==> src/rtl/clk_rst_sequencer.sv <==
// Start-up and reset sequencer for the VGA pixel-clock path.
// Waits for a stable MMCM lock, enables the pixel-clock BUFGCE, holds the
// functional reset for a fixed time, and turns a debounced button press
// into a soft reset. Lock losses seen while running are counted for debug.
module clk_rst_sequencer #(
    parameter int SETTLE_CYCLES   = 256,
    parameter int RST_HOLD_CYCLES = 64,
    parameter int DEBOUNCE_CYCLES = 1_000_000
) (
    input  logic       clk,
    input  logic       rst,
    input  logic       locked,
    input  logic       btn,
    output logic       clk_ce,
    output logic       rst_out,
    output logic       ready,
    output logic [2:0] state,
    output logic [7:0] lock_loss_cnt
);

    localparam logic [2:0] WAIT_LOCK = 3'd0;
    localparam logic [2:0] SETTLE    = 3'd1;
    localparam logic [2:0] CLK_ON    = 3'd2;
    localparam logic [2:0] RUN       = 3'd3;
    localparam logic [2:0] FAULT     = 3'd4;

    localparam int SET_W = $clog2(SETTLE_CYCLES);
    localparam int HLD_W = $clog2(RST_HOLD_CYCLES);
    localparam int DB_W  = $clog2(DEBOUNCE_CYCLES);

    localparam logic [SET_W-1:0] SETTLE_LAST = SET_W'(SETTLE_CYCLES - 1);
    localparam logic [HLD_W-1:0] HOLD_LAST   = HLD_W'(RST_HOLD_CYCLES - 1);
    localparam logic [DB_W-1:0]  DB_LAST     = DB_W'(DEBOUNCE_CYCLES - 1);

    logic             locked_m, locked_s;
    logic             btn_m, btn_s;
    logic             btn_db, btn_db_q;
    logic [DB_W-1:0]  db_cnt;
    logic             press;
    logic [2:0]       state_r;
    logic [SET_W-1:0] settle_cnt;
    logic [HLD_W-1:0] hold_cnt;

    // Two-flop synchronizers for the asynchronous lock flag and button.
    always_ff @(posedge clk or posedge rst) begin
        if (rst) begin
            locked_m <= 1'b0;
            locked_s <= 1'b0;
            btn_m    <= 1'b0;
            btn_s    <= 1'b0;
        end else begin
            locked_m <= locked;
            locked_s <= locked_m;
            btn_m    <= btn;
            btn_s    <= btn_m;
        end
    end

    // Debouncer: accept a new button level only after it has differed from
    // the accepted level for DEBOUNCE_CYCLES consecutive cycles.
    always_ff @(posedge clk or posedge rst) begin
        if (rst) begin
            btn_db   <= 1'b0;
            btn_db_q <= 1'b0;
            db_cnt   <= '0;
        end else begin
            btn_db_q <= btn_db;
            if (btn_s != btn_db) begin
                if (db_cnt == DB_LAST) begin
                    btn_db <= btn_s;
                    db_cnt <= '0;
                end else begin
                    db_cnt <= db_cnt + DB_W'(1);
                end
            end else begin
                db_cnt <= '0;
            end
        end
    end

    // One-cycle pulse on the accepted 0->1 edge of the button.
    assign press = btn_db & ~btn_db_q;

    // Sequencer FSM; lock loss always wins over counter expiry or a press.
    always_ff @(posedge clk or posedge rst) begin
        if (rst) begin
            state_r       <= WAIT_LOCK;
            settle_cnt    <= '0;
            hold_cnt      <= '0;
            lock_loss_cnt <= '0;
        end else begin
            case (state_r)
                WAIT_LOCK: begin
                    settle_cnt <= '0;
                    if (locked_s) state_r <= SETTLE;
                end
                SETTLE: begin
                    if (!locked_s) begin
                        state_r    <= WAIT_LOCK;
                        settle_cnt <= '0;
                    end else if (settle_cnt == SETTLE_LAST) begin
                        state_r    <= CLK_ON;
                        settle_cnt <= '0;
                        hold_cnt   <= '0;
                    end else begin
                        settle_cnt <= settle_cnt + SET_W'(1);
                    end
                end
                CLK_ON: begin
                    if (!locked_s) begin
                        state_r  <= FAULT;
                        hold_cnt <= '0;
                    end else if (hold_cnt == HOLD_LAST) begin
                        state_r  <= RUN;
                        hold_cnt <= '0;
                    end else begin
                        hold_cnt <= hold_cnt + HLD_W'(1);
                    end
                end
                RUN: begin
                    if (!locked_s) begin
                        state_r <= FAULT;
                        if (lock_loss_cnt != 8'hFF)
                            lock_loss_cnt <= lock_loss_cnt + 8'd1;
                    end else if (press) begin
                        // Soft reset: re-assert rst_out with the clock kept running.
                        state_r  <= CLK_ON;
                        hold_cnt <= '0;
                    end
                end
                FAULT: begin
                    state_r <= WAIT_LOCK;
                end
                default: begin
                    state_r <= WAIT_LOCK;
                end
            endcase
        end
    end

    // Outputs decode from the state register only; unused codes look like WAIT_LOCK.
    assign clk_ce  = (state_r == CLK_ON) || (state_r == RUN);
    assign rst_out = (state_r != RUN);
    assign ready   = (state_r == RUN);
    assign state   = state_r;

endmodule

==> config.mk <==
export PLATFORM = ihp-sg13g2
export DESIGN_NAME = clk_rst_sequencer
export DESIGN_NICKNAME = d
export VERILOG_FILES = /design/src/rtl/clk_rst_sequencer.sv
export SDC_FILE = /design/constraint.sdc
export NUM_CORES = 1
export LEC_CHECK = 0
export BUFFER_PORTS_ARGS = -buffer_cell sg13g2_buf_2
export CORE_MARGIN = 30
export CORE_UTILIZATION = 45
export CTS_CLUSTER_DIAMETER = 50
export CTS_CLUSTER_SIZE = 6
export DETAILED_ROUTE_END_ITERATION = 10
export GPL_ROUTABILITY_DRIVEN = 0
export SLEW_MARGIN = 25
export SYNTH_ARGS = -nofsm -noshare
export SYNTH_HDL_FRONTEND = slang
export SYNTH_SLANG_ARGS = --single-unit
==> constraint.sdc <==
create_clock -name clk -period 1.48 [get_ports clk]
set_input_delay 0.148 -clock clk [delete_from_list [all_inputs] [get_ports clk]]
set_output_delay 0.148 -clock clk [all_outputs]
set_load 0.01 [all_outputs]
==> results of run 1 <==
## flip-flops by register name, indices dropped and copies added (netlist names)
register,cells
locked_s,1
btn_m,1
settle_cnt,8
locked_m,1
hold_cnt,6
btn_db,1
btn_db_q,1
lock_loss_cnt,8
db_cnt,20
btn_s,1
state,3
## logic make-up after synthesis
kind of cell,Yosys count,share of synthesized area
buffers and inverters,18,0.0337
flip-flops,51,0.573
AO/OA/AOI/OAI,29,0.0616
XOR/XNOR,28,0.0932
AND/OR/NAND/NOR,111,0.230
multiplexers,2,0.00832
## through the flow
| stage | hold WS (ns) | worst slack (ns) | instance area, µm² | utilization |
|---|---|---|---|---|
| global placement | 0.185 | 0.263 | 4530 | 0.489 |
| finish | 0.199 | 0.206 | 4720 | 0.510 |
| global route | 0.206 | 0.0768 | 4720 | 0.510 |
| CTS | 0.202 | 0.210 | 4720 | 0.510 |
| floorplan | 0.180 | 0.232 | 4360 | - |
| detailed placement | 0.189 | 0.208 | 4530 | 0.489 |
## placed cells by master, fill, tap and decap left out, types with 2 or more instances in the layout
master,instances
o21ai_1,13
and4_1,2
nand2b_1,3
inv_1,18
a21oi_1,14
nand3_1,14
mux2_1,2
nor3_1,4
nor2_1,38
buf_1,11
nand4_1,12
and2_1,4
nor3_2,2
xnor2_1,9
buf_2,18
nor2b_1,2
and3_1,5
nand2_1,18
dfrbpq_1,51
buf_4,9
dlygate4sd3_1,2
xor2_1,19
## power breakdown
group / internal [mW] / total [mW] / switching [mW]
sequential: 1.87 / 1.88 / 0.0105
clock: 0.234 / 0.529 / 0.295
combinational: 0.0193 / 0.0527 / 0.0334
## worst max-delay path, delay by kind of cell, from the launching register on
kind,cells,cell delay [ns]
xor gates and xnor gates,1,0.12
buffers and inverters,1,0.19
DFF,1,0.25
and+or+nand+nor,4,0.60
## what timing repair did
action,4_1_cts,5_1_grt
hold buffers,2,0
setup endpoints to repair,0,0
endpoints found under the hold margin,2,0
## worst paths after layout
check	start	end	slack, ns	cells after the start
worst max-delay path	db_cnt[0]	db_cnt[14]	0.21	6
worst min-delay path	rst	db_cnt[6]	0.20	2
worst max register to register	db_cnt[0]	db_cnt[14]	0.21	6
worst min register to register	btn_m	btn_s	0.20	0
max in group asynchronous	rst	hold_cnt[3]	0.81	4
min in group clk	btn_m	btn_s	0.20	0
## routing by layer
layer / GRT usage / part of all wire
Metal5: 0 / 0
Metal4: 0 / 0.0071
Metal3: 0.0526 / 0.42
Metal2: 0.0894 / 0.57
## area by class of cell
type,count,area [µm²],share of cell area
Clock buffer,9,131,0.0277
Clock inverter,5,27.2,0.00577
Inverter,13,70.8,0.0150
Multi-Input combinational cell,170,1710,0.363
Sequential cell,51,2500,0.530
Timing Repair Buffer,31,276,0.0585
==> impl_metrics.json, run 1 <==
{
  "synth-seq-cells": 51,
  "num_tap_cells": 0,
  "dominant_cell_type_by_area_after_synthesis": "dfrbpq_1",
  "clkTransAtPathRegs_ns": 0.05,
  "synth_top_cell_area_share": 0.573,
  "wl_per_cell_um": 22.2,
  "final-hold-violation-count": 0,
  "n_fill_cell": 536,
  "placement_rows": 25,
  "floorplan.die.width_um": 158,
  "synthTopCellsByArea": "dfrbpq_1, nor2_1, xor2_1",
  "metal4_length_um": 44,
  "report.power.total_mw": 2.46,
  "final_number_of_setup_violating_endpoints": 0,
  "grt_start_max_net_pins": 9,
  "yosys_warnings": 1,
  "gr-total-overflow": 0,
  "worstHoldPathType": "input pin to asynchronous set/reset pin",
  "critical_path.max_stage_delay_ns": 0.25,
  "cts_root_buf": "buf_4",
  "final.setup.tns_ns": 0,
  "cts-buffers-inserted": 9,
  "cts_tree": "done",
  "groute.usage.overall": 0.0345,
  "antenna_found_initial": 0,
  "power.leakage_nw": 299,
  "timing.critical_path.mode_cell": "nand4_1",
  "cts_repair_resize_count": 0,
  "ant_nets": 0,
  "grt_first_pass_wirelength_um": 10100,
  "numPlacedInstances": 263,
  "first_iter_violations": 65,
  "timing.critical_path.slowest_stage_cell": "dfrbpq_1",
  "timing.critical_path.cells": "nand4_1, nor3_2, buf_1, nand4_1, xor2_1, nor2_1",
  "worst_slew_margin_rel": 0.860,
  "port_buf_inserts": 17,
  "drv.max_cap_violation_count": 0,
  "synth_most_common_cell": "dfrbpq_1",
  "synth_common_cells": "dfrbpq_1, nor2_1, xor2_1",
  "dpl.hpwl_um": 4660,
  "syn-mean-instance-area_um2": 18.2,
  "synth_area_um2": 4360,
  "placeableCoreArea_um2": 9250,
  "die_h_um": 158,
  "floorplan.initialDensity": 0.471,
  "layoutNonFillerInstCount": 279,
  "worst_skew_pair.late_latency_ns": 0.24,
  "worstPathRequired_ns": 1.60,
  "fmax_mhz": 785,
  "via_count_of_the_first_global_routing_pass": 1685,
  "yosysSeqAreaShare": 0.573,
  "mapped_nets": 243,
  "worst_ir_drop_vdd_mv": 3.32,
  "clock_sinks": 51,
  "end_kind": "flip-flop",
  "boundaryPins": 18,
  "worst_slew_pin_slew_ns": 0.351,
  "num_vias": 1675,
  "wl_metal3_um": 2620,
  "layout_area_growth_over_synthesis_pct": 8.20,
  "cts_setup_buffers": 0,
  "detail_route.drc_violations": 0,
  "worstPathMaxFanout": 6,
  "final_layout_size_suffix_gt1_frac": 0.115,
  "syn_inst": 239,
  "design.final.nets": 280,
  "cts_max_level": 3,
  "period_needed_ns": 1.27,
  "dr.pass1.iters": 4,
  "wl_metal2_um": 3540,
  "synth_top_flop_cell": "dfrbpq_1",
  "route.final.wire_length_um": 6200,
  "netlist-cell-type-count": 30,
  "cts_max_path_buffers": 2,
  "run_status": "finished, final reports clean",
  "crit_type": "flip-flop to flip-flop",
  "drv_fanout": 0,
  "num_antenna_cells": 0,
  "worst_ep_arrival_time_ns": 1.40,
  "final.setup_skew_ns": 0.00475,
  "viasPerCell": 6.00,
  "period_share": 0.861,
  "grt_setup_unrepaired": "false",
  "powerDensity_nw_per_um2": 522,
  "slew_violations": 0,
  "die-area_um2": 25100,
  "setup.worst_path.start_class": "flip-flop"
}
No activity file was read; power rests on OpenSTA's default activity.
==> run 2: changes to the inputs <==
- PLACE_DENSITY_LB_ADDON: unset -> 0.05
==> impl_metrics.json, run 2 (synthesis gave the netlist of run 1 again) <==
{
  "run_status": "finished, final reports clean",
  "num_vias": 1662,
  "r2r_cells": 6,
  "layout.cells.most_common": "dfrbpq_1",
  "finalInstanceArea_um2": 4740,
  "globalRoute.busiestLayer": "Metal2",
  "gr_metal4_demand_resource": 0,
  "max_flop_register": "db_cnt",
  "viasPerCell": 5.89,
  "grt_setup_unrepaired": "false",
  "place_ws_ns": 0.237,
  "timing.critical_path.mode_cell": "nand4_1",
  "power.leakage_nw": 300,
  "cts_max_level": 3,
  "cts_max_path_buffers": 2,
  "grt_first_pass_wirelength_um": 10200,
  "placement_rows": 25,
  "groute.usage.overall": 0.0347,
  "floorplan.initialDensity": 0.471,
  "hold-path-cell-count": 0,
  "num_antenna_cells": 0,
  "most_used_cells_in_the_layout_excluding_fill_and_tap_cells": "dfrbpq_1, nor2_1, xor2_1, buf_2",
  "worst_slew_margin_rel": 0.857,
  "worstHoldPathType": "flip-flop to flip-flop",
  "setup_slack_ns": 0.229,
  "placeableCoreArea_um2": 9250,
  "final.setup_skew_ns": 0.00259,
  "final-hold-violation-count": 0,
  "dpl.hpwl_um": 4550,
  "clock_sinks": 51,
  "boundaryPins": 18,
  "clkTransAtPathRegs_ns": 0.05,
  "largestRegisters": "db_cnt x20, lock_loss_cnt x8, settle_cnt x8",
  "cts_tree": "done",
  "clockPowerShare": 0.215,
  "detail_route.drc_violations": 0,
  "slew_violations": 0,
  "wl_metal3_um": 2770,
  "first_iter_violations": 88,
  "powerDensity_nw_per_um2": 520,
  "wl_metal2_um": 3320,
  "power_report.internal_total_mw": 2.12,
  "switching_power_uw": 340,
  "p_seq_frac": 0.762,
  "timing.critical_path.cells": "nand4_1, nor3_2, buf_1, nand4_1, xor2_1, nor2_1",
  "worst_r2r_start": "db_cnt[0]",
  "antenna_found_initial": 0,
  "via_count_of_the_first_global_routing_pass": 1694,
  "global_route.usage.metal2": 0.0868,
  "worstPathMaxFanout": 6,
  "port_buf_inserts": 17,
  "drv.max_cap_violation_count": 0,
  "final_layout_size_suffix_gt1_frac": 0.117,
  "num_tap_cells": 0,
  "end_kind": "flip-flop",
  "drv_fanout": 0,
  "cts_root_buf": "buf_4",
  "placed_cell_area_um2": 4550,
  "period_needed_ns": 1.25,
  "timing.critical_path.slowest_stage_cell": "dfrbpq_1",
  "setup.worst_path.start_class": "flip-flop",
  "worst_skew_pair.late_latency_ns": 0.23,
  "final.setup.tns_ns": 0,
  "swShare": 0.138,
  "layout_area_growth_over_synthesis_pct": 8.74,
  "gr-total-overflow": 0,
  "n_fill_cell": 534,
  "launch_instance_of_the_worst_min_delay_path": "locked_m",
  "worst_ep_arrival_time_ns": 1.36,
  "gr-usage-metal3": 0.0556,
  "die-area_um2": 25100,
  "worst_slew_pin_slew_ns": 0.359,
  "worst_ir_drop_vdd_mv": 5.33,
  "worstPathRequired_ns": 1.59,
  "grt_start_max_net_pins": 9,
  "largest_register_ff_count": 20,
  "final_number_of_setup_violating_endpoints": 0,
  "wl_per_cell_um": 21.9,
  "crit_type": "flip-flop to flip-flop",
  "floorplan.die.width_um": 158,
  "dr.pass1.iters": 4,
  "critical_path.max_stage_delay_ns": 0.25,
  "design.final.nets": 283,
  "fmax_mhz": 799,
  "crit_start": "db_cnt[0]",
  "combinationalPowerShare": 0.022,
  "period_share": 0.845,
  "cts-buffers-inserted": 9,
  "metal4_length_um": 98,
  "die_h_um": 158,
  "route.final.wire_length_um": 6180,
  "cts_repair_resize_count": 0,
  "ant_nets": 0
}
[run 2: cell count changes in the layout (fill, tap and decap cells not counted), sizes merged]
cell  delta
buf      +3
[run 2: routing by layer]
metal / share of wire / up-vias
Metal5: 0 / -
Metal4: 0.016 / 0
Metal3: 0.45 / 23
Metal2: 0.54 / 703
Metal1: - / 936
[run 2: critical path: cells and delay by family, from the launching register on]
family	cells	cell delay [ns]
AND/OR/NAND/NOR	4	0.58
XOR/XNOR	1	0.13
flip-flops	1	0.25
buffers and inverters	1	0.18
[run 2: timing repair]
| item | in CTS | in global routing |
|---|---|---|
| hold buffers | 2 | 0 |
| endpoints found under the hold margin | 2 | 0 |
| setup buffers | 0 | 0 |
[run 2: final timing paths]
path	to	slack, ns
max in group asynchronous	hold_cnt[3]	0.76
setup reg to reg	db_cnt[14]	0.23
hold / removal	locked_s	0.20
setup / recovery	db_cnt[14]	0.23
min in group asynchronous	db_cnt[2]	0.26
hold reg to reg	locked_s	0.20
[run 2: through the flow]
step	instances	total power, mW	util	hold slack, ns
final	282	2.46	0.512	0.200
after global routing	282	2.54	0.512	0.201
after CTS	282	2.49	0.512	0.199
after detailed placement	266	1.96	0.492	0.185
after global placement	266	1.96	0.492	0.185
after floorplan	239	1.94	-	0.180
[run 2: power by group through the flow]
stage	registers, mW	logic, mW	clock network (mW)
floorplan	1.90	0.0382	0
global placement	1.90	0.0534	0
detailed placement	1.90	0.0532	0
CTS	1.88	0.0569	0.556
global route	1.88	0.0625	0.601
finish	1.88	0.0551	0.530
[run 2: final cells by class]
type	count	area (µm²)	area share
Sequential cell	51	2500	0.527
Inverter	13	70.8	0.0149
Clock buffer	9	131	0.0276
Multi-Input combinational cell	170	1710	0.362
Timing Repair Buffer	34	299	0.0631
Clock inverter	5	27.2	0.00574
==> run 3: changes to the inputs <==
- ABC_AREA: unset -> 1
- clock period: 1.48 -> 1.1 ns (I/O delays scaled with it)
==> impl_metrics.json, run 3 <==
{
  "run_status": "finished, violations left",
  "violations": "setup timing",
  "cp.depth": 12,
  "crit_type": "flip-flop to flip-flop",
  "die-area_um2": 24400,
  "end_kind": "flip-flop",
  "boundaryPins": 18,
  "setup_slack_ns": -0.412,
  "dpl.hpwl_um": 5140,
  "numPlacedInstances": 347,
  "largestRegisters": "db_cnt x20, lock_loss_cnt x8, settle_cnt x8",
  "setup.worst_path.start_class": "flip-flop",
  "syn-mean-instance-area_um2": 16.3,
  "n_fill_cell": 502,
  "cts-buffers-inserted": 9,
  "powerDensity_nw_per_um2": 819,
  "period_needed_ns": 1.51,
  "ant_nets": 0,
  "rr_endpoint": "db_cnt[17]",
  "yosysSeqAreaShare": 0.599,
  "synth_top_flop_cell": "dfrbpq_1",
  "synth_most_common_cell": "dfrbpq_1",
  "cts_max_level": 3,
  "layoutNonFillerInstCount": 393,
  "critical_path.max_stage_delay_ns": 0.19,
  "final_layout_size_suffix_gt1_frac": 0.265,
  "viasPerCell": 5.06,
  "dr.pass1.iters": 4,
  "placeableCoreArea_um2": 9070,
  "syn_inst": 256,
  "yosys_warnings": 1,
  "placement_rows": 25,
  "crit_start": "db_cnt[1]",
  "num_tap_cells": 0,
  "via_count_of_the_first_global_routing_pass": 1955,
  "worstPathMaxFanout": 2,
  "mapped_nets": 260,
  "drv_fanout": 0,
  "worst_slew_pin_slew_ns": 0.212,
  "metal4_length_um": 60,
  "final_number_of_setup_violating_endpoints": 28,
  "final-hold-violation-count": 0,
  "largest_register_ff_count": 20,
  "layout.cells.most_common": "buf_1",
  "synth-seq-cells": 51,
  "most_used_cells_in_the_layout_excluding_fill_and_tap_cells": "buf_1, dfrbpq_1, inv_1, nor2_1, buf_2",
  "gr-total-overflow": 0,
  "die_h_um": 156,
  "crit_end": "db_cnt[17]",
  "synth_common_cells": "dfrbpq_1, inv_1, nor2_1",
  "report.power.total_mw": 4.54,
  "fin_hold_ws_ns": 0.138,
  "num_vias": 1989,
  "synth_top_cell_area_share": 0.599,
  "worst_ep_arrival_time_ns": 1.62,
  "worst_ir_drop_vdd_mv": 5.95,
  "floorplan.initialDensity": 0.460,
  "timing.critical_path.slowest_stage_cell": "dfrbpq_1",
  "worst_slew_margin_rel": 0.916,
  "slew_violations": 0,
  "detail_route.drc_violations": 0,
  "clock_sinks": 51,
  "grt_setup_unrepaired": "true",
  "worstPathRequired_ns": 1.21,
  "period_share": 1.37,
  "fmax_mhz": 662,
  "setup.reg_to_reg.worst_slack_ns": -0.41,
  "dominant_cell_type_by_area_after_synthesis": "dfrbpq_1",
  "drv.max_cap_violation_count": 0,
  "groute.usage.overall": 0.0400,
  "place_ws_ns": -0.437,
  "cts_root_buf": "buf_4",
  "cts_tree": "done",
  "design.final.nets": 394,
  "max_flop_register": "db_cnt",
  "grt_first_pass_wirelength_um": 11200,
  "synth_area_um2": 4170,
  "timing.critical_path.cells": "nand2_2, nor3_2, nand4_1, nor3_2, nand3_1, nor3_2, nand3_1, buf_2, nor2_2, and2_2, nor2_2, nor3_2",
  "worst_r2r_start": "db_cnt[1]",
  "synthTopCellsByArea": "dfrbpq_1, nor2_1, inv_1",
  "worst-path-buf-inv": 1,
  "wl_per_cell_um": 18.2,
  "cts_max_path_buffers": 2,
  "critical-path-top-delay-family": "simple AND/OR/NAND/NOR gates",
  "num_antenna_cells": 0,
  "route.final.wire_length_um": 7150,
  "final.setup_skew_ns": 0.00515,
  "wl_metal2_um": 4220,
  "worstHoldPathType": "input pin to asynchronous set/reset pin",
  "power.leakage_nw": 246,
  "antenna_found_initial": 0,
  "timing.critical_path.mode_cell": "nor3_2",
  "port_buf_inserts": 17,
  "netlist-cell-type-count": 26,
  "clkTransAtPathRegs_ns": 0.05,
  "worst_skew_pair.late_latency_ns": 0.23,
  "layout_area_growth_over_synthesis_pct": 32.8,
  "first_iter_violations": 75,
  "grt_start_max_net_pins": 9,
  "r2r_cells": 12,
  "wl_metal3_um": 2870,
  "floorplan.die.width_um": 156
}
## run 3: how the worst min path moves through the flow
stage                     start  endpoint  slack (ns)
after global routing        rst  locked_m        0.12
after detailed placement  btn_m     btn_s        0.18
after CTS                   rst  locked_m        0.13
after floorplan             btn     btn_m        0.14
after global placement    btn_m     btn_s        0.18
final                       rst  locked_m        0.14
## run 3: worst register-to-register path: cells and delay by family (launching register included)
family | cells | stage delay [ns]
and+or+nand+nor | 11 | 1.07
buffers and inverters | 1 | 0.11
DFF | 1 | 0.19
## run 3: kinds of logic (layout without fill, tap and decap cells)
| logic type | after synthesis | in the layout | synth area share |
|---|---|---|---|
| compound gates | 24 | 24 | 0.0531 |
| flops | 51 | 51 | 0.599 |
| xor+xnor | 5 | 5 | 0.0174 |
| simple gates | 128 | 128 | 0.264 |
| buf+inv | 47 | 184 | 0.0618 |
| mux | 1 | 1 | 0.00435 |
## run 3: through the flow
step                       util  cell area, µm²  TNS, ns
final                     0.610            5540    -5.02
after floorplan               -            4240    -2.64
after CTS                 0.591            5360    -4.72
after detailed placement  0.545            4950    -4.15
after global placement    0.545            4950    -3.41
after global routing      0.610            5540    -8.69
## run 3: repair_timing
item	CTS	global route
setup buffers	23	26
endpoints found under the setup margin	27	35
hold endpoints to repair	2	0
hold buffers	2	0
gates cloned	0	0
pin swaps	12	15
resized for setup	17	31
## run 3: per-layer routing
layer,vias up,part of all wire,global-route usage
Metal3,23,0.40,0.0595
Metal5,-,0,0
Metal2,836,0.59,0.106
Metal4,0,0.0084,0
Metal1,1130,-,-
## run 3: final cells by class
class                   instances  area (µm²)  share of cell area
clock inverters                 5        27.2             0.00491
clock buffers                   9         131              0.0236
multi-input cells             158        1580               0.285
inverters                      46         270              0.0488
flip-flops and latches         51        2510               0.453
repair buffers                124        1020               0.184
## run 3: report_power, final
| part | internal [mW] | switching (mW) | total, mW |
|---|---|---|---|
| Combinational | 0.429 | 0.547 | 0.976 |
| Sequential | 2.78 | 0.0712 | 2.85 |
| Clock | 0.315 | 0.397 | 0.712 |
